--- config.mk ---
export PLATFORM = ihp-sg13g2
export DESIGN_NAME = stage_fetch
export DESIGN_NICKNAME = d
export VERILOG_FILES = /design/src/rtl/stage_fetch_pkg.sv /design/src/rtl/stage_fetch_queue.sv /design/src/rtl/stage_fetch.sv
export SDC_FILE = /design/constraint.sdc
export NUM_CORES = 1
export LEC_CHECK = 0
export BUFFER_PORTS_ARGS = -buffer_cell sg13g2_buf_2
export CORE_MARGIN = 20
export CORE_UTILIZATION = 60
export CTS_BUF_LIST = sg13g2_buf_16
export DETAILED_ROUTE_END_ITERATION = 6
export GPL_TIMING_DRIVEN = 0
export PLACE_DENSITY_LB_ADDON = 0.15
export SYNTH_ARGS = -nofsm -noshare
export SYNTH_HDL_FRONTEND = slang
export SYNTH_HIERARCHICAL = 1
export SYNTH_SLANG_ARGS = --single-unit
--- constraint.sdc ---
create_clock -name clk -period 2 [get_ports clk]
set_input_delay 0.2 -clock clk [delete_from_list [all_inputs] [get_ports clk]]
set_output_delay 0.2 -clock clk [all_outputs]
set_load 0.1 [all_outputs]
--- src/rtl/stage_fetch_pkg.sv ---
// Shared constants, state encoding and helpers for the instruction-fetch stage.
package stage_fetch_pkg;

    localparam int INSTR_SIZE = 32;

    // addi x0, x0, 0: presented to decode whenever no real instruction is available
    localparam logic [INSTR_SIZE-1:0] NOP_INSTR = 32'h0000_0013;

    localparam logic [INSTR_SIZE-1:0] RESET_PC_DEFAULT = 32'h0000_1000;

    typedef enum logic [1:0] {
        S_REQ   = 2'd0,
        S_WAIT  = 2'd1,
        S_DRAIN = 2'd2
    } fetch_state_t;

    // Force an address onto a word boundary.
    function automatic logic [INSTR_SIZE-1:0] align_word(input logic [INSTR_SIZE-1:0] addr);
        return addr & 32'hFFFF_FFFC;
    endfunction

endpackage

--- src/rtl/stage_fetch_queue.sv ---
// Small FIFO of {pc, instr} pairs between the memory response and the decode
// output register. Flush empties it in one cycle; DEPTH must be a power of two
// so the pointers wrap for free.
module stage_fetch_queue
    import stage_fetch_pkg::*;
#(
    parameter int DEPTH = 2
) (
    input  logic                           clk,
    input  logic                           reset,
    input  logic                           flush,
    input  logic                           push,
    input  logic [INSTR_SIZE-1:0]          push_pc,
    input  logic [INSTR_SIZE-1:0]          push_instr,
    input  logic                           pop,
    output logic [INSTR_SIZE-1:0]          head_pc,
    output logic [INSTR_SIZE-1:0]          head_instr,
    output logic [$clog2(DEPTH):0]         count,
    output logic                           empty
);

    localparam int PTR_W = $clog2(DEPTH);
    localparam int CNT_W = PTR_W + 1;

    logic [INSTR_SIZE-1:0] pc_mem_r    [DEPTH];
    logic [INSTR_SIZE-1:0] instr_mem_r [DEPTH];
    logic [PTR_W-1:0]      wr_ptr_r;
    logic [PTR_W-1:0]      rd_ptr_r;
    logic [CNT_W-1:0]      count_r;
    logic                  full_s;
    logic                  do_push_s;
    logic                  do_pop_s;

    assign full_s     = (count_r == CNT_W'(DEPTH));
    assign empty      = (count_r == {CNT_W{1'b0}});
    assign count      = count_r;
    assign head_pc    = pc_mem_r[rd_ptr_r];
    assign head_instr = instr_mem_r[rd_ptr_r];
    assign do_push_s  = push && !full_s;
    assign do_pop_s   = pop && !empty;

    // Storage, pointers and occupancy; a simultaneous push and pop leaves the count unchanged.
    always_ff @(posedge clk) begin
        if (reset) begin
            wr_ptr_r <= {PTR_W{1'b0}};
            rd_ptr_r <= {PTR_W{1'b0}};
            count_r  <= {CNT_W{1'b0}};
            for (int i = 0; i < DEPTH; i++) begin
                pc_mem_r[i]    <= {INSTR_SIZE{1'b0}};
                instr_mem_r[i] <= NOP_INSTR;
            end
        end else if (flush) begin
            wr_ptr_r <= {PTR_W{1'b0}};
            rd_ptr_r <= {PTR_W{1'b0}};
            count_r  <= {CNT_W{1'b0}};
        end else begin
            if (do_push_s) begin
                pc_mem_r[wr_ptr_r]    <= push_pc;
                instr_mem_r[wr_ptr_r] <= push_instr;
                wr_ptr_r              <= wr_ptr_r + 1'b1;
            end
            if (do_pop_s) begin
                rd_ptr_r <= rd_ptr_r + 1'b1;
            end
            case ({do_push_s, do_pop_s})
                2'b10:   count_r <= count_r + CNT_W'(1);
                2'b01:   count_r <= count_r - CNT_W'(1);
                default: count_r <= count_r;
            endcase
        end
    end

endmodule

--- src/rtl/stage_fetch.sv ---
// Instruction-fetch stage: owns the architectural PC, keeps a single request
// outstanding to instruction memory, buffers responses and feeds decode through
// a registered {pc, instr, valid} interface. A taken branch/jump overrides all.
module stage_fetch
    import stage_fetch_pkg::*;
#(
    parameter logic [INSTR_SIZE-1:0] RESET_PC = RESET_PC_DEFAULT,
    parameter int                    FQ_DEPTH = 2
) (
    input  logic                  clk,
    input  logic                  reset,
    input  logic                  stall_i,
    input  logic                  redirect_i,
    input  logic [INSTR_SIZE-1:0] redirect_pc_i,
    output logic                  imem_req_o,
    output logic [INSTR_SIZE-1:0] imem_addr_o,
    input  logic                  imem_rvalid_i,
    input  logic [INSTR_SIZE-1:0] imem_rdata_i,
    output logic [INSTR_SIZE-1:0] pc_o,
    output logic [INSTR_SIZE-1:0] instr_o,
    output logic                  instr_valid_o
);

    localparam int               CNT_W   = $clog2(FQ_DEPTH) + 1;
    localparam logic [CNT_W-1:0] DEPTH_C = CNT_W'(FQ_DEPTH);

    fetch_state_t          state_r;
    fetch_state_t          state_nxt_s;
    logic [INSTR_SIZE-1:0] pc_r;
    logic [INSTR_SIZE-1:0] pc_nxt_s;

    logic [INSTR_SIZE-1:0] q_head_pc_s;
    logic [INSTR_SIZE-1:0] q_head_instr_s;
    logic [CNT_W-1:0]      q_count_s;
    logic                  q_empty_s;

    logic                  can_issue_s;
    logic                  req_s;
    logic                  push_s;
    logic                  pop_s;

    // A request is only issued when the queue can absorb its response, so the
    // in-flight word always has a slot even if decode stalls meanwhile.
    assign can_issue_s = (q_count_s < DEPTH_C);
    assign req_s       = (state_r == S_REQ) && can_issue_s && !redirect_i && !reset;
    assign push_s      = (state_r == S_WAIT) && imem_rvalid_i && !redirect_i;
    assign pop_s       = !redirect_i && !stall_i && !q_empty_s;

    assign imem_req_o  = req_s;
    assign imem_addr_o = req_s ? pc_r : {INSTR_SIZE{1'b0}};

    stage_fetch_queue #(
        .DEPTH (FQ_DEPTH)
    ) u_queue (
        .clk        (clk),
        .reset      (reset),
        .flush      (redirect_i),
        .push       (push_s),
        .push_pc    (pc_r),
        .push_instr (imem_rdata_i),
        .pop        (pop_s),
        .head_pc    (q_head_pc_s),
        .head_instr (q_head_instr_s),
        .count      (q_count_s),
        .empty      (q_empty_s)
    );

    // Next FSM state; a response that lands in the redirect cycle retires the
    // outstanding request, so the FSM goes straight back to issuing.
    always_comb begin
        state_nxt_s = state_r;
        case (state_r)
            S_REQ: begin
                if (redirect_i) begin
                    state_nxt_s = S_REQ;
                end else if (can_issue_s) begin
                    state_nxt_s = S_WAIT;
                end else begin
                    state_nxt_s = S_REQ;
                end
            end
            S_WAIT: begin
                if (imem_rvalid_i) begin
                    state_nxt_s = S_REQ;
                end else if (redirect_i) begin
                    state_nxt_s = S_DRAIN;
                end else begin
                    state_nxt_s = S_WAIT;
                end
            end
            S_DRAIN: begin
                if (imem_rvalid_i) begin
                    state_nxt_s = S_REQ;
                end else begin
                    state_nxt_s = S_DRAIN;
                end
            end
            default: state_nxt_s = S_REQ;
        endcase
    end

    // Next PC: redirect target wins, otherwise advance one word per accepted response.
    always_comb begin
        pc_nxt_s = pc_r;
        if (redirect_i) begin
            pc_nxt_s = align_word(redirect_pc_i);
        end else if (push_s) begin
            pc_nxt_s = pc_r + 32'd4;
        end else begin
            pc_nxt_s = pc_r;
        end
    end

    // FSM state and architectural PC registers.
    always_ff @(posedge clk) begin
        if (reset) begin
            state_r <= S_REQ;
            pc_r    <= RESET_PC;
        end else begin
            state_r <= state_nxt_s;
            pc_r    <= pc_nxt_s;
        end
    end

    // Decode-facing output register: redirect squashes, stall holds, otherwise pop or bubble.
    always_ff @(posedge clk) begin
        if (reset) begin
            pc_o          <= RESET_PC;
            instr_o       <= NOP_INSTR;
            instr_valid_o <= 1'b0;
        end else if (redirect_i) begin
            instr_o       <= NOP_INSTR;
            instr_valid_o <= 1'b0;
        end else if (stall_i) begin
            pc_o          <= pc_o;
            instr_o       <= instr_o;
            instr_valid_o <= instr_valid_o;
        end else if (!q_empty_s) begin
            pc_o          <= q_head_pc_s;
            instr_o       <= q_head_instr_s;
            instr_valid_o <= 1'b1;
        end else begin
            instr_o       <= NOP_INSTR;
            instr_valid_o <= 1'b0;
        end
    end

endmodule

# ---- Word-level counts from Yosys, hierarchy flattened
# Memory sizes are Yosys's and may differ from the RTL's. A register that Yosys moved wholly into a read port is not among the register bits.
# Index checks and enable logic that the tools add are counted.
dict set report word_totals {
  wordCells 72
  n_memories 2
  ff_bits 71
  out_inout_bits 98
  input_bits 69
  mem_bits_rw 128
}
dict set report classes {
  muxes 26
  n_eq_ne 5
  magnitude_cmp 1
  bitwise_logic 3
  n_reduce_logical 22
  n_addsub 5
}
# name depth word_bits read_ports rd_clocked_by_memory_dff wr line
set memory_table {}
lappend memory_table {u_queue.instr_mem_r 2 32 1 1 2 stage_fetch_queue.sv:26} ;# logic [INSTR_SIZE-1:0] instr_mem_r [DEPTH];
lappend memory_table {u_queue.pc_mem_r 2 32 1 1 2 stage_fetch_queue.sv:25} ;# logic [INSTR_SIZE-1:0] pc_mem_r [DEPTH];
# op n
set op_table {}
lappend op_table {{32-bit 2-to-1 mux} 6}
lappend op_table {{32-bit OR reduction} 2}
lappend op_table {{32-bit by 3-bit adder with 32-bit output, second input constant} 1}
lappend op_table {{1-bit 2-to-1 mux} 15}
lappend op_table {{1-bit logical AND} 9}
lappend op_table {{2-bit equality test, second input constant} 3}
lappend op_table {{2-bit 2-to-1 mux} 3}
lappend op_table {{2-bit case mux with 3 select lines} 1}
lappend op_table {{1-bit logical NOT} 5}
lappend op_table {{2-bit by 1-bit equality test with 1-bit output, second input constant} 2}
lappend op_table {{2-bit logical NOT} 2}
lappend op_table {{2-bit case mux with 2 select lines} 1}
lappend op_table {{2-bit nonzero test} 2}
lappend op_table {{1-bit inverter} 3}
lappend op_table {{3-bit AND reduction} 1}
lappend op_table {{1-bit adder, second input constant} 2}
lappend op_table {{2-bit by 1-bit adder with 2-bit output, second input constant} 1}
lappend op_table {{2-bit < comparator, second input constant} 1}
lappend op_table {{2-bit OR reduction} 1}
lappend op_table {{2-bit by 1-bit subtractor with 2-bit output, second input constant} 1}

# ---- Depth between registers and ports, before layout
# Gate-level depths: netlist of run 1.
dict set report depth {
  depth_word 10
  mapped_depth 10
}

# ---- By module
# The synthesis of run 1 kept the hierarchy.
# module n_inst seq_area_each_um2 area_per_inst_um2 cells_each
set by_module_without_submodules {}
lappend by_module_without_submodules {stage_fetch_queue 1 6515.5 12238.1 519}
lappend by_module_without_submodules {stage_fetch 1 4751.9 8611.9 518}

# ---- Least setup slack after synthesis of run 1
# Ideal clock, no wire load.
dict set report synth_timing {
  path_type {input to output}
  start {in redirect_i}
  end {out imem_addr_o[22]}
  required_ps 1800
  n_path_buf 3
  arrival_time_ps 1362
  path_stages 7
  path_slack_ps 438
  cell_sequence {buf_2 -> inv_1 -> nand2_1 -> buf_1 -> nor4_2 -> buf_2 -> and2_1}
}
dict set report synth_between {
  elab_chain_cells 4
}
# item line
set synth_lines {}
lappend synth_lines {{start: declaration} stage_fetch.sv:13} ;# input logic redirect_i,
lappend synth_lines {{1-bit logical NOT} stage_fetch.sv:45} ;# assign req_s = (state_r == S_REQ) && can_issue_s && !redirect_i && !reset;
lappend synth_lines {{1-bit logical AND (2 in a row)} stage_fetch.sv:45}
lappend synth_lines {{net imem_req_o} stage_fetch.sv:15} ;# output logic imem_req_o,
lappend synth_lines {{32-bit 2-to-1 mux} stage_fetch.sv:50} ;# assign imem_addr_o = req_s ? pc_r : {INSTR_SIZE{1'b0}};
lappend synth_lines {{end: declaration} stage_fetch.sv:16} ;# output logic [INSTR_SIZE-1:0] imem_addr_o,
# The timed path passes the listed nets, and every way through them passes these cells.

==> results of run 1 <==
[repair_timing]
action | 4_1_cts | 5_1_grt
gates resized for setup | 22 | 22
setup buffers | 3 | 0
setup endpoints to repair | 146 | 111
pin swaps | 3 | 3
[where the power goes]
| group | total, uW | internal [uW] | switching, uW |
|---|---|---|---|
| logic | 411 | 132 | 279 |
| clock network | 4390 | 2980 | 1410 |
| registers | 6310 | 6260 | 51.6 |
| total | 11100 | 9380 | 1740 |
[cell usage in the layout (no fill, tap or decap), drive strengths merged]
master    n
a21o      2
a22oi    29
nor4      7
nor2b   126
nor2     43
a21oi    67
tiehi   230
and4      2
mux2    195
nand2b    4
o21ai    22
nand4    17
nand3    15
xnor2     5
or2       7
dfrbpq  230
nand3b    2
buf     357
nor3     12
inv      13
nand2    98
and2     34
and3      3
tielo     6
xor2     22
[cell type report]
type / count / area [um^2] / area share, %
sequential: 230 / 11300 / 42.4
multi-input combinational: 712 / 8340 / 31.4
buffer: 80 / 1160 / 4.37
tie: 236 / 1710 / 6.44
inverter: 12 / 67.1 / 0.253
clock buffer: 41 / 1860 / 7.00
clock inverter: 1 / 7.26 / 0.0273
timing repair buffer: 236 / 2160 / 8.14
[critical path, cell delays in order, from the launching register on]
cell and delay, ns:
dfrbpq_1 0.21, nand3b_1 0.12, buf_4 0.10, buf_8 0.08, buf_2 0.12, nor2_2 0.11, buf_4 0.12, buf_2 0.11
nand4_1 0.17, buf_8 0.14, buf_8 0.11, buf_16 0.09, buf_2 0.14, mux2_1 0.16
[registers in the layout, indices dropped and copies added (netlist names), named ones only]
name	cells
u_queue/pc_mem_r	64
u_queue/instr_mem_r	64
pc_r	30
pc_o	32
state_r	2
u_queue/rd_ptr_r	1
u_queue/wr_ptr_r	1
instr_o	32
u_queue/count	2
instr_valid_o	1
[per-layer routing]
metal	global-route usage, %	vias to the layer above	wire, um
Metal1	-	4502	-
Metal2	29.2	3944	24200
Metal3	17.4	180	19200
Metal4	0.231	0	1190
Metal5	0	-	0
[synthesized netlist by cell type (all sizes together)]
| cell type | n |
|---|---|
| nand2b | 4 |
| mux2 | 195 |
| nor4 | 7 |
| buf | 80 |
| xor2 | 22 |
| a21o | 2 |
| tielo | 1 |
| inv | 12 |
| nor2 | 43 |
| nand4 | 17 |
| and2 | 34 |
| nor3 | 12 |
| and3 | 3 |
| nand3b | 2 |
| or2 | 7 |
| nand2 | 98 |
| and4 | 2 |
| nand3 | 15 |
| xnor2 | 5 |
| o21ai | 22 |
| nor2b | 126 |
| dfrbpq | 230 |
| a21oi | 67 |
| a22oi | 29 |
| tiehi | 2 |
[worst min path at each step]
| stage | start | endpoint | depth (start not counted) |
|---|---|---|---|
| detailed placement | pc_o[31] | pc_o[31] | 2 |
| floorplan | imem_rvalid_i | state_r[1] | 1 |
| global route | imem_rvalid_i | state_r[1] | 2 |
| finish | imem_rvalid_i | state_r[1] | 2 |
| global placement | pc_o[28] | pc_o[28] | 2 |
| CTS | imem_rvalid_i | state_r[1] | 2 |
[per-stage QoR]
stage	total power [uW]	hold WS (ns)	utilization, %
6_report	11100	0.0935	78.7
5_1_grt	11400	0.0703	78.7
3_5_place_dp	6750	0.290	72.6
3_3_place_gp	6720	0.287	71.0
2_1_floorplan	6590	0.258	-
4_1_cts	11100	0.0639	78.4
[kinds of logic after synthesis]
kind of cell	count (synthesis)	synth area share, %
buffers and inverters	92	5.88
multiplexers	195	17.0
other	3	0.104
XOR/XNOR	27	1.88
flip-flops	230	54.0
AND/OR/NAND/NOR	370	15.6
AO/OA/AOI/OAI	120	5.50
==> flow_summary_export.csv, run 1 <==
group,metric,value,unit
run_status,outcome,"completed",
timing,worstMarginPinSlew,0.360,ns
timing,setup-tns-final,0,ns
synthesis,avgSynthCellArea,20.1,um^2
pwr,power_density,418,nW/um^2
detailed_routing,drc,0,
placed_design,dp_hpwl,34500,um
global_route,grt_pass1_wl,66500,um
worst_hold_path,hold_path.class,"input pin to flop",
global_route,grt_pass1_vias,9019,
timing,drv_fanout,0,
detailed_routing,drtPass1Iterations,5,
synthesis,yosysTopAreaCell,"dfrbpq_1",
timing,hold_viol_final,0,
worst_setup_path,timing.rr.end,"u_queue/instr_mem_r[0][4]",
global_route,track_usage,11.4,%
clock_tree,ctsHtreeMaxLevel,3,
synthesis,synth_area,20900,um^2
floorplan,die_height,226,um
synthesis,yosysSeqAreaShare,54.0,%
timing,timing.final.crit_period,1.92,ns
final_layout,final_cell_count_no_fill,1548,
worst_setup_path,r2r.worst_path.cells,13,
placed_design,post-place-ws,-0.647,ns
placed_design,dpl_cell_area,24500,um^2
global_route,overflow,0,
clock_tree,path_clk_slew,0.02,ns
pwr,p_leak,0.647,uW
clock_tree,cts_tree,"built",
worst_setup_path,startpoint,"state_r[1]",
timing,slew_viol_final,0,
timing,slew_headroom,85.6,%
final_layout,area_growth,27.5,%
timing,setup_viol,0,
worst_setup_path,startpoint_type,"flop",
worst_setup_path,regToRegSetupSlack,0.08,ns
timing,max_freq,521,MHz
synthesis,synth_top_area_share,54.0,%
detailed_routing,postRouteAntennaNets,0,
synthesis,synth_cell_type_count,34,
synthesis,synth.area.top_cells,"dfrbpq_1, mux2_1, nor2b_1",
floorplan,initial_core_util,61.7,%
floorplan,io_pins,167,
synthesis,syn_inst,1037,
worst_setup_path,critPathArrivalTime,2.06,ns
timing,setup_slack,0.0803,ns
synthesis,yosysWarningCount,4,
detailed_routing,routed_wl,44500,um
final_layout,final_area,26600,um^2
floorplan,core,33800,um^2
timing,fin_skew,0.00583,ns
worst_setup_path,cp.required,2.14,ns
clock_tree,clockBufferDepth,3,
timing,period_share,96.0,%
clock_tree,worstSkewPairLatency,0.26,ns
final_layout,nFillCells,1347,
placed_design,portBuffers,161,
detailed_routing,vias,8626,
detailed_routing,avgViaCountPerCell,5.57,
worst_setup_path,cp_max_fo,8,
worst_setup_path,cp-endpoint,"u_queue/instr_mem_r[0][4]",
floorplan,taps,0,
detailed_routing,wire_per_inst,28.8,um
clock_tree,numClockSinks,230,
worst_setup_path,endpoint_kind,"flop",
worst_setup_path,r2r_start,"state_r[1]",
floorplan,fp.dieW,226,um
floorplan,dieArea,51300,um^2
detailed_routing,drt-initial-drc-count,385,
floorplan,rows,48,
flow_run,drv.max_cap_violation_count,0,
clock_tree,cts_root_buf,"buf_16",
clock_tree,ctsHoldBuffers,0,
final_layout,num-nets-final,1615,
placed_design,numPlacedInstances,1503,
global_route,grt_max_degree,9,
synthesis,synth-seq-cells,230,
pwr,irDropWorstVdd,13.5,mV
global_route,antenna_found_initial,0,
final_layout,antenna_cells,0,
worst_setup_path,criticalPathCategory,"flop to flop",
placed_design,globalplace.congestion,0.535,
clock_tree,cts_made_buffers,38,
final_layout,drive_above_1_share,17.5,%
(Power assumes the default switching activity.)
==> inputs of run 2 (changes only) <==
--- a/config.mk
+++ b/config.mk
@@ -11,7 +11,7 @@
 export CTS_BUF_LIST = sg13g2_buf_16
 export DETAILED_ROUTE_END_ITERATION = 6
 export GPL_TIMING_DRIVEN = 0
-export PLACE_DENSITY_LB_ADDON = 0.15
+export PLACE_DENSITY_LB_ADDON = 0.3
 export SYNTH_ARGS = -nofsm -noshare
 export SYNTH_HDL_FRONTEND = slang
 export SYNTH_HIERARCHICAL = 1
==> flow_summary_export.csv, run 2 (same netlist as run 1, synthesis figures left out) <==
group,metric,value,unit
run_status,outcome,"completed",
placed_design,portBuffers,161,
placed_design,globalplace.congestion,0.531,
global_route,grt_pass1_vias,9091,
timing,hold_viol_final,0,
floorplan,io_pins,167,
pwr,p_leak,0.649,uW
final_layout,area_growth,27.3,%
detailed_routing,drc,0,
clock_tree,worstSkewPairLatency,0.26,ns
pwr,irDropWorstVdd,7.25,mV
flow_run,drv.max_cap_violation_count,0,
detailed_routing,avgViaCountPerCell,5.54,
final_layout,num-nets-final,1614,
clock_tree,path_clk_slew,0.02,ns
floorplan,rows,48,
floorplan,dieArea,51300,um^2
worst_setup_path,endpoint_kind,"flop",
detailed_routing,drt-initial-drc-count,453,
worst_setup_path,critPathArrivalTime,2.05,ns
placed_design,dpl_cell_area,24500,um^2
final_layout,most-common-layout-cells,"dfrbpq_1, tiehi, mux2_1, buf_2, nor2b_1",
timing,setup_viol,0,
worst_setup_path,cp.required,2.13,ns
floorplan,taps,0,
timing,worstMarginPinSlew,0.343,ns
timing,fin_skew,0.00871,ns
clock_tree,numClockSinks,230,
floorplan,fp.dieW,226,um
detailed_routing,routed_wl,44100,um
floorplan,die_height,226,um
timing,max_freq,519,MHz
detailed_routing,drtPass1Iterations,5,
worst_setup_path,startpoint_type,"flop",
timing,period_share,96.4,%
worst_hold_path,hold_path.class,"input pin to flop",
global_route,overflow,0,
final_layout,final_area,26500,um^2
final_layout,drive_above_1_share,17.3,%
global_route,antenna_found_initial,0,
placed_design,dp_hpwl,34100,um
timing,drv_fanout,0,
global_route,grt_max_degree,11,
floorplan,core,33800,um^2
worst_setup_path,startpoint,"state_r[0]",
final_layout,reg_top3,"u_queue/instr_mem_r: 64 flops, u_queue/pc_mem_r: 64 flops",
final_layout,final_util,78.5,%
timing,timing.final.crit_period,1.93,ns
timing,slew_viol_final,0,
global_route,track_usage,11.3,%
detailed_routing,postRouteAntennaNets,0,
clock_tree,cts_root_buf,"buf_16",
clock_tree,ctsHtreeMaxLevel,3,
worst_setup_path,cp_max_fo,8,
final_layout,antenna_cells,0,
pwr,power_density,419,nW/um^2
worst_setup_path,r2r_start,"state_r[0]",
timing,holdWs,0.0937,ns
timing,slew_headroom,86.3,%
floorplan,initial_core_util,61.7,%
detailed_routing,vias,8565,
worst_setup_path,criticalPathCategory,"flop to flop",
global_route,grt_pass1_wl,66500,um
detailed_routing,wire_per_inst,28.5,um
worst_hold_path,hold_start,"imem_rvalid_i",
clock_tree,cts_tree,"built",
clock_tree,clockBufferDepth,3,
clock_tree,cts_made_buffers,38,
[run 2: cell types whose count changed in the layout (fill, tap and decap cells not counted), sizes merged]
cell,change
buf,-1
[run 2: layout make-up]
type / instances / area (um^2)
tie cells: 236 / 1710
flip-flops and latches: 230 / 11300
plain buffers: 80 / 1160
repair buffers: 235 / 2120
fillers: 1332 / 7250
multi-input cells: 712 / 8340
clock inverters: 1 / 7.26
inverters: 12 / 67.1
clock buffers: 41 / 1860
[run 2: metal layers]
layer / GRT usage [%] / up-vias / wire, um
Metal5: 0 / - / 0
Metal4: 0 / 0 / 1050
Metal3: 17.7 / 165 / 19100
Metal2: 28.8 / 3901 / 23900
Metal1: - / 4499 / -
[run 2: what timing repair did]
action,4_1_cts,5_1_grt
hold buffers,0,0
setup buffers,2,0
pin swaps,1,2
endpoints found under the setup margin,130,107
cloned,0,0
gates resized for setup,25,11
[run 2: worst max-delay path, cell delays in order (launching register included)]
cell and delay (ns):
dfrbpq_1 0.23, nand3b_1 0.13, buf_4 0.11, buf_8 0.08
nor2_2 0.12, buf_4 0.13, buf_2 0.11, nand4_1 0.16
buf_8 0.14, buf_4 0.15, buf_16 0.10, buf_2 0.14
mux2_1 0.19
[run 2: worst paths after layout]
| check | to | slack, ns | depth (start not counted) |
|---|---|---|---|
| hold / removal | state_r[1] | 0.09 | 2 |
| setup reg to reg | u_queue/instr_mem_r[0][2] | 0.07 | 12 |
| hold reg to reg | pc_o[28] | 0.30 | 2 |
| setup / recovery | u_queue/instr_mem_r[0][2] | 0.07 | 12 |
[run 2: through the flow]
step	TNS [ns]	setup slack, ns	total power [uW]	cells
after global placement	0	0.198	6720	1431
after global routing	-0.0887	-0.0261	11400	1547
after floorplan	0	0.438	6590	1270
final	0	0.0717	11100	1547
after CTS	0	0.00112	11100	1546
after detailed placement	-46.86	-0.544	6750	1502
[run 2: where the power goes]
part           switching, uW  total (uW)  internal [uW]
clock network           1420        4400           2980
logic                    277         409            131
registers               53.0        6320           6260
total                   1750       11100           9380
